[src/rtl/sram_burst_port_ctrl_if.sv]
// Command, read/write stream and SRAM pin bundle for sram_burst_port_ctrl.
// cmd_mask exists only when SRAM_HALF_MASK_EN is defined.
interface sram_burst_port_ctrl_if #(
  parameter int BITS       = 64,
  parameter int ADDR_WIDTH = 13,
  parameter int LEN_WIDTH  = 14
);
  logic                  cmd_valid;
  logic                  cmd_ready;
  logic                  cmd_write;
  logic [ADDR_WIDTH-1:0] cmd_addr;
  logic [LEN_WIDTH-1:0]  cmd_len;
`ifdef SRAM_HALF_MASK_EN
  logic [1:0]            cmd_mask;
`endif
  logic [BITS-1:0]       rd_data;
  logic                  rd_valid;
  logic                  rd_ready;
  logic [BITS-1:0]       wr_data;
  logic                  wr_valid;
  logic                  wr_ready;
  logic                  done;
  logic                  CEN;
  logic [1:0]            WEN;
  logic [ADDR_WIDTH-1:0] A;
  logic [BITS-1:0]       D;
  logic [BITS-1:0]       Q;

  // Client side: issues commands, sinks read data, sources write data, models the SRAM.
  modport master (
`ifdef SRAM_HALF_MASK_EN
    output cmd_mask,
`endif
    output cmd_valid, cmd_write, cmd_addr, cmd_len,
    output rd_ready, wr_data, wr_valid, Q,
    input  cmd_ready, rd_data, rd_valid, wr_ready, done,
    input  CEN, WEN, A, D
  );

  modport slave (
`ifdef SRAM_HALF_MASK_EN
    input  cmd_mask,
`endif
    input  cmd_valid, cmd_write, cmd_addr, cmd_len,
    input  rd_ready, wr_data, wr_valid, Q,
    output cmd_ready, rd_data, rd_valid, wr_ready, done,
    output CEN, WEN, A, D
  );
endinterface

[src/rtl/sram_burst_port_ctrl.sv]
// Burst master turning a (addr, len, direction) command into SRAM pin cycles with valid/ready data streams.
// Define SRAM_HALF_MASK_EN to latch a per-burst half-word write mask from cmd_mask.
module sram_burst_port_ctrl #(
  parameter int BITS       = 64,
  parameter int ADDR_WIDTH = 13,
  parameter int LEN_WIDTH  = 14
) (
  input logic                   CLK,
  input logic                   RST_N,
  sram_burst_port_ctrl_if.slave bus
);

  localparam logic [LEN_WIDTH-1:0] MAX_LEN = LEN_WIDTH'(2 ** ADDR_WIDTH);

  typedef enum logic [1:0] {IDLE, RD, WR, FIN} state_t;

  state_t                state, state_nxt;
  logic [ADDR_WIDTH-1:0] addr, a_hold;
  logic [LEN_WIDTH-1:0]  remaining;
  logic [BITS-1:0]       d_hold;
  logic [BITS-1:0]       fifo [2];
  logic                  wr_ptr, rd_ptr, inflight;
  logic [1:0]            count, slots_after_pop;
  logic [1:0]            wr_mask;
  logic                  accept, rd_issue, wr_issue, issue, push, pop;

`ifdef SRAM_HALF_MASK_EN
  always_ff @(posedge CLK) begin
    if (!RST_N) begin
      wr_mask <= 2'b00;
    end else if (accept) begin
      wr_mask <= bus.cmd_mask;
    end
  end
`else
  assign wr_mask = 2'b00;
`endif

  assign accept = (state == IDLE) && bus.cmd_valid;
  assign push   = inflight;
  assign pop    = (count != 2'd0) && bus.rd_ready;
  assign issue  = rd_issue || wr_issue;

  // Counting this cycle's pop as a freed slot keeps reads streaming at one word per cycle.
  assign slots_after_pop = count + {1'b0, inflight} - {1'b0, pop};

  always_ff @(posedge CLK) begin
    if (!RST_N) begin
      state <= IDLE;
    end else begin
      state <= state_nxt;
    end
  end

  always_comb begin
    state_nxt     = state;
    bus.cmd_ready = 1'b0;
    bus.wr_ready  = 1'b0;
    bus.done      = 1'b0;
    rd_issue      = 1'b0;
    wr_issue      = 1'b0;
    case (state)
      IDLE: begin
        bus.cmd_ready = 1'b1;
        if (bus.cmd_valid) begin
          if (bus.cmd_len == '0) begin
            state_nxt = FIN;
          end else if (bus.cmd_write) begin
            state_nxt = WR;
          end else begin
            state_nxt = RD;
          end
        end
      end
      RD: begin
        rd_issue = (remaining != '0) && (slots_after_pop < 2'd2);
        if ((remaining == '0) && !inflight && (count == 2'd0)) begin
          state_nxt = FIN;
        end
      end
      WR: begin
        bus.wr_ready = (remaining != '0);
        wr_issue     = bus.wr_valid && (remaining != '0);
        // Leave straight after the last word so done follows the final issue directly.
        if ((remaining == '0) || (wr_issue && (remaining == LEN_WIDTH'(1)))) begin
          state_nxt = FIN;
        end
      end
      FIN: begin
        bus.done  = 1'b1;
        state_nxt = IDLE;
      end
      default: state_nxt = IDLE;
    endcase
  end

  assign bus.rd_valid = (count != 2'd0);
  assign bus.rd_data  = fifo[rd_ptr];
  assign bus.CEN      = !issue;
  assign bus.WEN      = wr_issue ? wr_mask : 2'b11;
  assign bus.A        = issue ? addr : a_hold;
  assign bus.D        = wr_issue ? bus.wr_data : d_hold;

  always_ff @(posedge CLK) begin
    if (!RST_N) begin
      addr      <= '0;
      remaining <= '0;
      inflight  <= 1'b0;
      count     <= 2'd0;
      wr_ptr    <= 1'b0;
      rd_ptr    <= 1'b0;
      fifo[0]   <= '0;
      fifo[1]   <= '0;
      a_hold    <= '0;
      d_hold    <= '0;
    end else begin
      if (accept) begin
        addr      <= bus.cmd_addr;
        remaining <= bus.cmd_len;
      end else if (issue) begin
        addr      <= addr + ADDR_WIDTH'(1);
        remaining <= remaining - LEN_WIDTH'(1);
      end
      inflight <= rd_issue;
      if (push) begin
        fifo[wr_ptr] <= bus.Q;
        wr_ptr       <= !wr_ptr;
      end
      if (pop) begin
        rd_ptr <= !rd_ptr;
      end
      count  <= count + {1'b0, push} - {1'b0, pop};
      a_hold <= bus.A;
      d_hold <= bus.D;
    end
  end

  cmd_len_in_range: assert property (@(posedge CLK) disable iff (!RST_N)
    (bus.cmd_valid && bus.cmd_ready) |-> (bus.cmd_len <= MAX_LEN));

endmodule

[src/flat_wrapper.sv]
// flat-port wrapper written by rule: the top's interface ports become plain ports
module sram_burst_port_ctrl_flat 
#(
  parameter int BITS       = 64,
  parameter int ADDR_WIDTH = 13,
  parameter int LEN_WIDTH  = 14
)
  (CLK, RST_N, bus_cmd_valid, bus_cmd_write, bus_cmd_addr, bus_cmd_len, bus_rd_ready, bus_wr_data, bus_wr_valid, bus_Q, bus_cmd_ready, bus_rd_data, bus_rd_valid, bus_wr_ready, bus_done, bus_CEN, bus_WEN, bus_A, bus_D);
  sram_burst_port_ctrl_if #(.BITS(BITS), .ADDR_WIDTH(ADDR_WIDTH), .LEN_WIDTH(LEN_WIDTH)) bus_i ();
  input logic CLK;
  input logic RST_N;
  input wire logic [$bits(bus_i.cmd_valid)-1:0] bus_cmd_valid;
  input wire logic [$bits(bus_i.cmd_write)-1:0] bus_cmd_write;
  input wire logic [$bits(bus_i.cmd_addr)-1:0] bus_cmd_addr;
  input wire logic [$bits(bus_i.cmd_len)-1:0] bus_cmd_len;
  input wire logic [$bits(bus_i.rd_ready)-1:0] bus_rd_ready;
  input wire logic [$bits(bus_i.wr_data)-1:0] bus_wr_data;
  input wire logic [$bits(bus_i.wr_valid)-1:0] bus_wr_valid;
  input wire logic [$bits(bus_i.Q)-1:0] bus_Q;
  output wire logic [$bits(bus_i.cmd_ready)-1:0] bus_cmd_ready;
  output wire logic [$bits(bus_i.rd_data)-1:0] bus_rd_data;
  output wire logic [$bits(bus_i.rd_valid)-1:0] bus_rd_valid;
  output wire logic [$bits(bus_i.wr_ready)-1:0] bus_wr_ready;
  output wire logic [$bits(bus_i.done)-1:0] bus_done;
  output wire logic [$bits(bus_i.CEN)-1:0] bus_CEN;
  output wire logic [$bits(bus_i.WEN)-1:0] bus_WEN;
  output wire logic [$bits(bus_i.A)-1:0] bus_A;
  output wire logic [$bits(bus_i.D)-1:0] bus_D;
  assign bus_i.cmd_valid = bus_cmd_valid;
  assign bus_i.cmd_write = bus_cmd_write;
  assign bus_i.cmd_addr = bus_cmd_addr;
  assign bus_i.cmd_len = bus_cmd_len;
  assign bus_i.rd_ready = bus_rd_ready;
  assign bus_i.wr_data = bus_wr_data;
  assign bus_i.wr_valid = bus_wr_valid;
  assign bus_i.Q = bus_Q;
  assign bus_cmd_ready = bus_i.cmd_ready;
  assign bus_rd_data = bus_i.rd_data;
  assign bus_rd_valid = bus_i.rd_valid;
  assign bus_wr_ready = bus_i.wr_ready;
  assign bus_done = bus_i.done;
  assign bus_CEN = bus_i.CEN;
  assign bus_WEN = bus_i.WEN;
  assign bus_A = bus_i.A;
  assign bus_D = bus_i.D;
  sram_burst_port_ctrl #(.BITS(BITS), .ADDR_WIDTH(ADDR_WIDTH), .LEN_WIDTH(LEN_WIDTH)) u_core (.CLK(CLK), .RST_N(RST_N), .bus(bus_i));
endmodule
[config.mk]
export PLATFORM = asap7
export DESIGN_NAME = sram_burst_port_ctrl_flat
export DESIGN_NICKNAME = d
export VERILOG_FILES = /design/src/rtl/sram_burst_port_ctrl_if.sv /design/src/rtl/sram_burst_port_ctrl.sv /design/src/flat_wrapper.sv
export SDC_FILE = /design/constraint.sdc
export NUM_CORES = 1
export LEC_CHECK = 0
export BUFFER_PORTS_ARGS = -buffer_cell BUFx2_ASAP7_75t_R
export CAP_MARGIN = 20
export CORE_UTILIZATION = 55
export CORNER = BC
export DETAILED_ROUTE_END_ITERATION = 6
export GPL_TIMING_DRIVEN = 0
export MAX_ROUTING_LAYER = M5
export PLACE_DENSITY = 0.82
export SYNTH_ARGS = -nofsm -noshare
export SYNTH_HDL_FRONTEND = slang
export SYNTH_SLANG_ARGS = --single-unit
[constraint.sdc]
# times in ps, capacitances in fF
create_clock -name CLK -period 345 [get_ports CLK]
set_clock_uncertainty 10 [all_clocks]
set_input_delay 51.75 -clock CLK [delete_from_list [all_inputs] [get_ports CLK]]
set_output_delay 51.75 -clock CLK [all_outputs]
set_load 2 [all_outputs]
Yosys cells after proc, flatten, opt, wreduce, memory -nomap -nowiden. Memory sizes are Yosys's and may differ from the RTL's. A register that Yosys moved wholly into a read port is not among the register bits. Index checks and enable logic that the tools add are counted. Widths: inputs -> output; s select.

Add/subtract/negate cells: 4. Order comparisons: 1. Eq/ne operators: 7. Mux-type cells: 27. Reductions and logical operators: 22.

Operator list (count): $mux 64 (2); $reduce_or 64->1 (1); $mux 13 (3); $logic_not 14->1 (2); $mux 14 (2); $eq 14x1->1 const B (1); $reduce_bool 14->1 (1); $sub 14x1->14 const B (1); $add 13x1->13 const B (1); $mux 1 (13); $mux 2 (6); $pmux 2 s4 (1); $logic_and 1x1->1 (7); $eq 2x2->1 const B (2); $logic_not 1->1 (4); $logic_not 2->1 (2); $ne 2x1->1 const B (2); $reduce_bool 2->1 (2); $reduce_and 3->1 (1); $add 2x1->2 (1); $eq 2x1->1 const B (1); $logic_or 1x1->1 (2); $lt 2x2->1 const B (1); $ne 2x2->1 const B (1); $sub 2x1->2 (1).

Flip-flop bits (word level): 111. Bits in writable memories: 128. Memories: 1.

Memory list: u_core.fifo (depth 2, width 64, rd ports 1, clocked after memory_dff 1, write ports 2, RTL line sram_burst_port_ctrl.sv:21) `logic [BITS-1:0] fifo [2];`.

Depth between registers and ports, before layout. Gate-level depths: netlist of run 1.

Depth in word-level cells: 9. Depth in mapped cells: 9. Gate-level depth less buffers: 5.

Worst setup path after synthesis of run 1. No wires, ideal clock.

Kind: in2out. Start: in bus_rd_ready. End: out bus_A[10]. Data arrival time: 214.8 ps. Path slack: 68.4 ps. Stages on the path: 7. Path buffers: 2. Cell sequence: BUFx3 > OR4x1 > OA211x2 > OR3x1 > BUFx2 > AND3x1 > AOI21x1.

Cells in the longest elaborated chain, start to end: 7.

RTL lines: start, declared (RTL line flat_wrapper.sv:16) `input wire logic [$bits(bus_i.rd_ready)-1:0] bus_rd_ready;`; $logic_and 1x1->1 (RTL line sram_burst_port_ctrl.sv:41) `assign pop = (count != 2'd0) && bus.rd_ready;`; $sub 2x1->2 (RTL line sram_burst_port_ctrl.sv:45) `assign slots_after_pop = count + {1'b0, inflight} - {1'b0, pop};`; $lt 2x2->1 (RTL line sram_burst_port_ctrl.sv:76) `rd_issue = (remaining != '0) && (slots_after_pop < 2'd2);`; $logic_and 1x1->1 (RTL line sram_burst_port_ctrl.sv:76); $mux 1 (RTL line sram_burst_port_ctrl.sv:62) `case (state)`; $logic_or 1x1->1 (RTL line sram_burst_port_ctrl.sv:42) `assign issue = rd_issue || wr_issue;`; $mux 13 (RTL line sram_burst_port_ctrl.sv:101) `assign bus.A = issue ? addr : a_hold;`; end, declared (RTL line flat_wrapper.sv:27) `output wire logic [$bits(bus_i.A)-1:0] bus_A;`.

Every way passes these cells.

Worst setup path after layout of run 1.
Start: reg u_core.count[1]. End: out bus_A[8].

Cells in the longest elaborated chain, start to end: 8. Elaborated cells on any way between the ends: 9.

RTL lines: start, declared (RTL line sram_burst_port_ctrl.sv:23) `logic [1:0] count, slots_after_pop;`; start signal, assigned (RTL line sram_burst_port_ctrl.sv:132) `count <= count + {1'b0, push} - {1'b0, pop};`; parallel branches: the longest is 2 deep, another holds $add 2x1->2; $sub 2x1->2 (*) (RTL line sram_burst_port_ctrl.sv:45); $lt 2x2->1 (*) (RTL line sram_burst_port_ctrl.sv:76); $logic_and 1x1->1 (*) (RTL line sram_burst_port_ctrl.sv:76); $mux 1 (*) (RTL line sram_burst_port_ctrl.sv:62); $logic_or 1x1->1 (*) (RTL line sram_burst_port_ctrl.sv:42); $mux 13 (*) (RTL line sram_burst_port_ctrl.sv:101).

Mark *: on every way between the ends.

==> results of run 1 <==
[final cells by class]
type,instances,area share
repair buffers,546,0.1854
inverters,164,0.03285
clock inverters,2,0.0008012
clock buffers,49,0.03365
multi-input cells,764,0.3656
flip-flops and latches,240,0.3207
plain buffers,110,0.04427
well taps,126,0.01683
[Yosys cell counts, types with 14 or more instances]
master,number
AO22x1,69
OAI21x1,70
OR3x1,15
OA21x2,150
NAND2x1,73
AO21x1,82
AOI21x1,17
AO32x1,16
AND3x1,91
OA211x2,15
AOI211x1,14
AND2x2,84
DFFHQNx1,240
INVx1,164
BUFx2,86
BUFx3,23
[metrics by stage]
stage	setup TNS, ps	setup slack [ps]	util	hold slack [ps]
6_report	0	3.777	0.7429	4.351
5_1_grt	-47.13	-6.593	0.7429	0.2292
4_1_cts	-1.903	-0.3986	0.7373	1.948
3_5_place_dp	0	35.94	0.6512	35.21
3_3_place_gp	0	38.22	0.6512	34.87
2_1_floorplan	0	68.40	-	33.25
[worst max-delay path: stages (launching register included)]
cell      delay, ps
DFFHQNx1         35
BUFx3            17
OR4x1            23
OA211x2          32
OR3x2            31
BUFx6f           19
AND3x1           18
AOI21x1          11
BUFx2            17
[routing by layer]
metal  wire (um)  global-route usage
M5           186             0.03581
M6             0                   -
M3          1991              0.2727
M7             0                   -
M4           590             0.05164
M2          1403              0.2888
[cell usage in the layout, fill, tap and decap left out, types with 35 or more instances in the layout]
| cell type | instances |
|---|---|
| OA21x2 | 150 |
| OAI21x1 | 70 |
| AO21x1 | 82 |
| AO22x1 | 69 |
| BUFx3 | 35 |
| NAND2x1 | 73 |
| AND2x2 | 84 |
| BUFx2 | 604 |
| INVx1 | 164 |
| AND3x1 | 84 |
| DFFHQNx1 | 237 |
[power by group through the flow]
stage	registers (mW)	clock network [mW]	logic (mW)
after global placement	1.40	0	1.32
after floorplan	1.39	0	1.01
final	1.36	0.913	1.51
after detailed placement	1.40	0	1.33
after CTS	1.35	0.916	1.47
after global routing	1.36	0.949	1.57
[how the worst max path moves through the flow]
stage / start / depth (start not counted) / slack (ps) / endpoint
final: u_core.count[1] / 8 / 4 / bus_A[8]
after global placement: u_core.remaining[8] / 8 / 38 / bus_A[8]
after floorplan: bus_rd_ready / 7 / 68 / bus_A[10]
after global routing: u_core.count[1] / 8 / -7 / bus_A[8]
after CTS: u_core.state[0] / 9 / -0.4 / bus_D[62]
after detailed placement: u_core.remaining[8] / 8 / 36 / bus_A[8]
[timing repair]
item | CTS | global route
cloned | 0 | 1
pin swaps | 5 | 4
hold buffers | 210 | 0
gates resized for setup | 34 | 21
setup buffers | 18 | 11
hold endpoints to repair | 208 | 0
setup endpoints to repair | 80 | 78
[sequential cells by signal, indices dropped and copies added, names as in the netlist, named ones only]
| name | flops |
|---|---|
| u_core.count | 2 |
| u_core.state | 2 |
| u_core.fifo | 128 |
| u_core.inflight | 1 |
| u_core.d_hold | 64 |
| u_core.a_hold | 13 |
| u_core.wr_ptr | 1 |
| u_core.remaining | 14 |
| u_core.rd_ptr | 1 |
| u_core.addr | 13 |
[kinds of logic (layout without fill, tap and decap cells)]
group,after synthesis,count (layout),share of synthesized area
AND/OR/NAND/NOR,309,310,0.1703
XOR/XNOR,6,6,0.005819
flip-flops,240,240,0.4232
buffers and inverters,277,871,0.09663
AO/OA/AOI/OAI,448,448,0.3041
==> metrics.yaml, run 1 <==
finish:
  antenna_cells: 0
  fin_area_um2: 218.4
  nNetsFinal: 2015
  multiInputGateArea_um2: 79.83
  final_layout_size_suffix_gt1_frac: 0.5248
  n_fill_cell: 1307
  layoutNonFillerInstCount: 2001
  areaGrowthSynthToFinish_pct: 32.05
  register_area_um2: 70.03
power:
  p_int_mw: 2.581
  vdd_drop_max_v: 0.008966
  p_leak_nw: 146.4
  p_clk_frac: 0.242
  p_total_mw: 3.780
  netSwitchingFraction: 0.3171
  p_per_area_nw_per_um2: 17310
  p_sw_mw: 1.199
  share_comb_of_total_power: 0.400
  seqPwrFrac: 0.359
floorplanning:
  fp.dieH_um: 19.34
  core-area_um2: 293.9
  ios: 309
  initial_utilization: 0.5626
  fp-row-count: 63
  die_w_um: 19.34
  dieArea_um2: 374.0
grt:
  grt.total_usage: 0.1734
  gr-total-overflow: 0
  grt_max_degree: 15
  first_global_vias: 13462
  grt_pass1_wl_um: 6532
run:
  maxCapViolations: 0
placed_design:
  gp_congestion: 0.6335
  dpl.cell_count: 1713
  port_buffers: 307
  place_area_um2: 191.4
  dp_hpwl_um: 2891
setup_path:
  cp_max_fo: 10
  r2r-end: "u_core.addr[11]"
  r2r_start: "u_core.addr[2]"
  timing.critical_path.required_ps: 283
  worst_setup_path_end_kind: "primary output"
  start_kind: "flop"
  crit_type: "flop to primary output"
  critPathArrivalTime_ps: 279
  r2r_cells: 6
  reg2reg_slack_ps: 101
yosys:
  avgSynthCellArea_um2: 0.1292
  synthArstFlopShare: 0
  netlist.area_leader.share: 0.4232
  synth_seq_cells: 240
  seq_area_frac_synth: 0.4232
  synth_area_leaders: "DFFHQNx1 42%, OA21x2 9.3%, AO22x1 5.5%, OAI21x1 4.9%, AND3x1 4.8%"
  yosysTopAreaCell: "DFFHQNx1"
  synth_ff_type: "DFFHQNx1"
  syn-num-nets: 1441
  synth_warnings: 1
  synth_area_um2: 165.4
  syn_inst: 1280
  synth_cell_types: 36
routing:
  viasPerCell: 7.011
  routedWlPerCell_um: 2.085
  via_count: 14030
  ant_nets: 0
  drc: 0
  wl_um: 4172
  drt-initial-drc-count: 285
  dr.pass1.iters: 4
timing:
  final-setup-viol-count: 0
  post-route-period-util: 0.9891
  slew_violations: 0
  max_freq_mhz: 2931
  period_minus_slack_ps: 341.2
  rsz0062_at_grt: "yes"
  max_slew.worst_pin.slew_ps: 53.57
  final_hold_viol_count: 0
  relSlewSlack: 0.8326
clock_network:
  cts_tree: "done"
  clkSinkCount: 240
  htreeDepth: 1
  clk_pin_slew_ps: 14
  clock_latency_ps: 75
  clk_path_buf_depth: 3
  cts_root_buf: "BUFx4"
  cts_buffers: 28
worst_hold_path:
  holdCritPathClass: "input pin to flop"
  worstHoldStart: "bus_cmd_len[10]"
  hold_path_end: "u_core.remaining[10]"
  whs_path_depth: 4
run_status:
  outcome: "completed"
Power figures use the tool's default switching activity.
==> inputs of run 2 (changes only) <==
--- a/config.mk
+++ b/config.mk
@@ -7,12 +7,13 @@
 export LEC_CHECK = 0
 export BUFFER_PORTS_ARGS = -buffer_cell BUFx2_ASAP7_75t_R
 export CAP_MARGIN = 20
-export CORE_UTILIZATION = 55
+export CORE_UTILIZATION = 59
 export CORNER = BC
 export DETAILED_ROUTE_END_ITERATION = 6
 export GPL_TIMING_DRIVEN = 0
 export MAX_ROUTING_LAYER = M5
-export PLACE_DENSITY = 0.82
+export PLACE_DENSITY = 0.87
+export RECOVER_POWER = 50
 export SYNTH_ARGS = -nofsm -noshare
 export SYNTH_HDL_FRONTEND = slang
 export SYNTH_SLANG_ARGS = --single-unit
==> constraint.sdc (replaced) <==
# times in ps, capacitances in fF
create_clock -name CLK -period 410 [get_ports CLK]
set_clock_uncertainty 10 [all_clocks]
set_input_delay 61.5 -clock CLK [delete_from_list [all_inputs] [get_ports CLK]]
set_output_delay 61.5 -clock CLK [all_outputs]
set_load 2 [all_outputs]
==> metrics.yaml, run 2 (synthesis results as in run 1) <==
placed_design:
  dpl.cell_count: 1709  # -0.23%
  port_buffers: 307  # unchanged
  dp_hpwl_um: 2905  # +0.48%
  gp_congestion: 0.6375  # +0.63%
finish:
  n_fill_cell: 1339  # +2.4%
  largest_reg_flops: 128  # unchanged
  layoutNonFillerInstCount: 1833  # -8.4%
  areaGrowthSynthToFinish_pct: 23.27
  postLayoutCoreUtil: 0.7417  # -0.001170
  final_cell_mix: "479 x BUFx2, 240 x DFFHQNx1, 164 x INVx1"
  antenna_cells: 0  # unchanged
  final_common_cell: "BUFx2"
  regMostFlops: "u_core.fifo"
  nNetsFinal: 1852  # -8.1%
  final_layout_size_suffix_gt1_frac: 0.4705  # -0.05431
  largest_registers: "u_core.fifo (128), u_core.d_hold (64), u_core.remaining (14)"
worst_hold_path:
  holdCritPathClass: "input pin to flop"
  whs_path_depth: 3  # -1
routing:
  via_count: 13162  # -6.2%
  ant_nets: 0  # unchanged
  drc: 0  # unchanged
  drt-initial-drc-count: 335  # +18%
  m4_length_um: 564  # -4.4%
  wl_um: 3966  # -4.9%
  routedWlPerCell_um: 2.164  # +3.8%
  wl_m2_um: 1357  # -3.3%
  viasPerCell: 7.181  # +2.4%
  dr.pass1.iters: 5  # +1
  routed-wl-m3_um: 1855  # -6.8%
clock_network:
  clk_pin_slew_ps: 13  # about the same
  cts_root_buf: "BUFx4"
  clock_latency_ps: 73  # -2 ps
  htreeDepth: 1  # unchanged
  cts_resized: 0  # -100%
  clkSinkCount: 240  # unchanged
  clk_path_buf_depth: 3  # unchanged
  cts_buffers: 27  # -3.6%
  cts_tree: "done"
grt:
  grt_pass1_wl_um: 6159  # -5.7%
  first_global_vias: 12630  # -6.2%
  grt.total_usage: 0.1737  # +0.0002954
  grt_max_degree: 13  # -2
  gr-total-overflow: 0  # unchanged
power:
  vdd_drop_max_v: 0.008317  # -7.2%
  p_per_area_nw_per_um2: 14940  # -14%
  p_leak_nw: 133.4  # -8.9%
timing:
  max_freq_mhz: 2531
  final-setup-viol-count: 0  # unchanged
  setup-tns-final_ps: 0  # unchanged
  period_minus_slack_ps: 395.0
  final_hold_viol_count: 0  # unchanged
  slew_violations: 0  # unchanged
  max_slew.worst_pin.slew_ps: 54.45  # +0.8802 ps
  relSlewSlack: 0.8298  # -0.002750
  post-route-period-util: 0.9635
  rsz0062_at_grt: "no"
setup_path:
  reg2reg_slack_ps: 143  # +42 ps
  crit_type: "flop to primary output"
  worst_setup_path_end_kind: "primary output"
  timing.critical_path.required_ps: 339  # +55 ps
  r2r_cells: 7  # +1
  critPathArrivalTime_ps: 324  # +44 ps
  cp_max_fo: 11  # +1
  start_kind: "flop"
floorplanning:
  ios: 309  # unchanged
  fp-row-count: 61  # -3.2%
  core-area_um2: 274.8  # -6.5%
  die_w_um: 18.74  # -3.1%
  fp.dieH_um: 18.74  # -3.1%
  dieArea_um2: 351.2  # -6.1%
  initial_utilization: 0.6017  # +0.03913
run_status:
  outcome: "completed"
run:
  maxCapViolations: 0  # unchanged
[run 2: changes by cell type in the layout (fill, tap and decap cells not counted), sizes merged]
cell  before  now
BUF      705  542
OR2        4    3
[run 2: power by group]
part | internal (mW) | total (mW) | switching (mW) | leakage, nW
Sequential | 1.07 | 1.15 | 0.0777 | 39.4
Combinational | 0.554 | 1.14 | 0.581 | 87.8
Clock | 0.439 | 0.758 | 0.319 | 6.21
[run 2: through the flow]
stage | hold WS [ps] | cell area (um^2) | power [mW] | setup slack [ps]
5_1_grt | 0.03688 | 203.8 | 3.120 | 7.206
2_1_floorplan | 33.25 | 165.4 | 2.021 | 113.9
6_report | 3.377 | 203.8 | 3.044 | 14.97
4_1_cts | 0.6301 | 203.6 | 3.045 | 16.22
3_3_place_gp | 34.77 | 191.3 | 2.282 | 87.42
3_5_place_dp | 34.95 | 191.3 | 2.295 | 85.69
[run 2: worst max-delay path, stage by stage (launching register included)]
cell and delay, ps:
DFFHQNx1 52, AND4x1 39, AND5x2 42, OR2x2 21
BUFx4f 17, BUFx3 21, AND3x1 26, AOI21x1 9
BUFx2 18
[run 2: path summary, 6_finish.rpt]
path | end | from
worst min register to register | u_core.remaining[6] | u_core.remaining[6]
worst max register to register | u_core.remaining[10] | u_core.remaining[8]
worst max-delay path | bus_A[8] | u_core.remaining[8]
worst min-delay path | u_core.fifo[0][9] | bus_Q[9]
[run 2: metal layers]
metal	vias up	global-route usage	share of wire
M1	5175	-	-
M2	6780	0.2925	0.34
M3	1001	0.2662	0.47
M4	206	0.05564	0.14
M5	0	0.03757	0.047
M6	0	-	0
M7	-	-	0
[run 2: cell type report]
class / count / area, um^2 / share of cell area
timing repair buffer: 382 / 27.85 / 0.1366
multi-input combinational: 763 / 79.27 / 0.3889
clock inverter: 2 / 0.1458 / 0.0007153
inverter: 164 / 7.173 / 0.03519
tap: 122 / 3.558 / 0.01745
sequential: 240 / 69.98 / 0.3433
clock buffer: 47 / 7.203 / 0.03533
buffer: 113 / 8.661 / 0.04249
[run 2: what timing repair did]
item | in CTS | in global routing
hold buffers | 68 | 7
setup buffers | 0 | 0
endpoints found under the hold margin | 132 | 9
==> inputs of run 3 (changes only) <==
--- a/config.mk
+++ b/config.mk
@@ -5,7 +5,7 @@
 export SDC_FILE = /design/constraint.sdc
 export NUM_CORES = 1
 export LEC_CHECK = 0
-export BUFFER_PORTS_ARGS = -buffer_cell BUFx2_ASAP7_75t_R
+export BUFFER_PORTS_ARGS = -buffer_cell BUFx4_ASAP7_75t_R
 export CAP_MARGIN = 20
 export CORE_UTILIZATION = 59
 export CORNER = BC
==> metrics.yaml, run 3 (synthesis results as in run 1) <==
finish:
  nNetsFinal: 1844  # -0.43%
  antenna_cells: 0  # unchanged
  areaGrowthSynthToFinish_pct: 27.98
  regMostFlops: "u_core.fifo"
  n_fill_cell: 1355  # +1.2%
  final_common_cell: "BUFx4"
  largest_reg_flops: 128  # unchanged
  largest_registers: "u_core.fifo (128), u_core.d_hold (64), u_core.remaining (14)"
  register_area_um2: 69.98  # unchanged
  final_cell_mix: "310 x BUFx4, 240 x DFFHQNx1, 167 x BUFx2"
  multiInputGateArea_um2: 79.27  # unchanged
  final_layout_size_suffix_gt1_frac: 0.4674  # -0.003113
floorplanning:
  initial_utilization: 0.6017  # unchanged
  die_w_um: 18.74  # unchanged
  dieArea_um2: 351.2  # unchanged
  fp-row-count: 61  # unchanged
  ios: 309  # unchanged
  fp.dieH_um: 18.74  # unchanged
  core-area_um2: 274.8  # unchanged
timing:
  max_freq_mhz: 2509  # -0.88%
  setup-tns-final_ps: 0  # unchanged
  fin_hold_ws_ps: 4.946  # +1.569 ps
  slew_violations: 0  # unchanged
  final_hold_viol_count: 0  # unchanged
  rsz0062_at_grt: "no"
  period_minus_slack_ps: 398.5  # +3.523 ps
  relSlewSlack: 0.8359  # +0.006040
  final-setup-viol-count: 0  # unchanged
  post-route-period-util: 0.9721  # +0.008593
  max_slew.worst_pin.slew_ps: 52.52  # -1.933 ps
grt:
  grt_max_degree: 13  # unchanged
  first_global_vias: 12588  # -0.33%
  gr-total-overflow: 0  # unchanged
  grt_pass1_wl_um: 6187  # +0.45%
  grt.total_usage: 0.1755  # +0.001824
run:
  maxCapViolations: 0  # unchanged
setup_path:
  start_kind: "flop"
  timing.critical_path.required_ps: 339  # about the same
  r2r_start: "u_core.remaining[8]"
  crit_start: "u_core.remaining[8]"
  critPathArrivalTime_ps: 327  # +4 ps
  crit_type: "flop to primary output"
  worst_setup_path_end_kind: "primary output"
  cp_max_fo: 11  # unchanged
worst_hold_path:
  holdCritPathClass: "input pin to flop"
  worstHoldStart: "bus_cmd_len[10]"
routing:
  drt-initial-drc-count: 371  # +11%
  dr.pass1.iters: 4  # -1
  drc: 0  # unchanged
  ant_nets: 0  # unchanged
  via_count: 13087  # -0.57%
  wl_um: 3961  # -0.13%
  routedWlPerCell_um: 2.173  # +0.42%
  viasPerCell: 7.179  # about the same
clock_network:
  htreeDepth: 1  # unchanged
  cts_setup_buffers: 0  # unchanged
  cts_root_buf: "BUFx4"
  clkSinkCount: 240  # unchanged
  clock_latency_ps: 72  # about the same
  cts_tree: "done"
  cts_buffers: 27  # unchanged
  clk_path_buf_depth: 3  # unchanged
  clk_pin_slew_ps: 12  # about the same
placed_design:
  dp_hpwl_um: 2968  # +2.2%
  gp_congestion: 0.6292  # -1.3%
  port_buffers: 307  # unchanged
power:
  p_per_area_nw_per_um2: 14610  # -2.2%
  vdd_drop_max_v: 0.01016  # +22%
  p_leak_nw: 142.7  # +7.0%
run_status:
  outcome: "completed"
[run 3: cell count changes in the layout (fill, tap and decap cells not counted), sizes merged]
| cell | delta |
|---|---|
| INV | -1 |
| BUF | -9 |
[run 3: cell type report]
class                      count  area share
multi-input combinational    763      0.3746
sequential                   240      0.3307
timing repair buffer         374      0.1711
buffer                       113     0.04099
inverter                     164     0.03390
clock buffer                  46     0.03155
tap                          122     0.01681
clock inverter                 1   0.0003445
[run 3: repair_timing]
item	CTS	global route
hold endpoints to repair	130	1
hold buffers	66	1
resized for setup	0	0
[run 3: power breakdown]
part	switching, mW	internal [mW]	total, mW
clock network	0.307	0.400	0.708
registers	0.0778	1.07	1.15
logic	0.578	0.655	1.23
[run 3: per-layer routing]
layer | up-vias | routed length, um | GRT usage
M1 | 5157 | - | -
M5 | 0 | 201 | 0.03957
M6 | 0 | 0 | -
M4 | 202 | 563 | 0.05474
M3 | 974 | 1844 | 0.2683
M2 | 6754 | 1351 | 0.2964
M7 | - | 0 | -
[run 3: worst paths after layout]
kind / endpoint / slack (ps) / cells after the start
setup / recovery: bus_A[8] / 11 / 8
hold / removal: u_core.remaining[10] / 5 / 3
setup reg to reg: u_core.remaining[11] / 145 / 7
hold reg to reg: u_core.a_hold[12] / 36 / 1
[run 3: worst max-delay path: stages (launching register included)]
cell	delay, ps
DFFHQNx1	52
AND4x1	38
AND5x2	41
OR2x2	21
BUFx4f	18
BUFx3	22
AND3x1	25
AOI21x1	10
BUFx4	22
[run 3: per-stage QoR]
step           std cells  total power [mW]  setup slack [ps]  utilization  cell area (um^2)
2_1_floorplan       1280             2.021             113.9            -             165.4
3_3_place_gp        1709             2.386             82.89       0.7287             200.3
3_5_place_dp        1709             2.397             82.22       0.7287             200.3
4_1_cts             1822             3.097             11.76       0.7708             211.8
5_1_grt             1823             3.176             1.275       0.7701             211.6
6_report            1823             3.092             11.45       0.7701             211.6
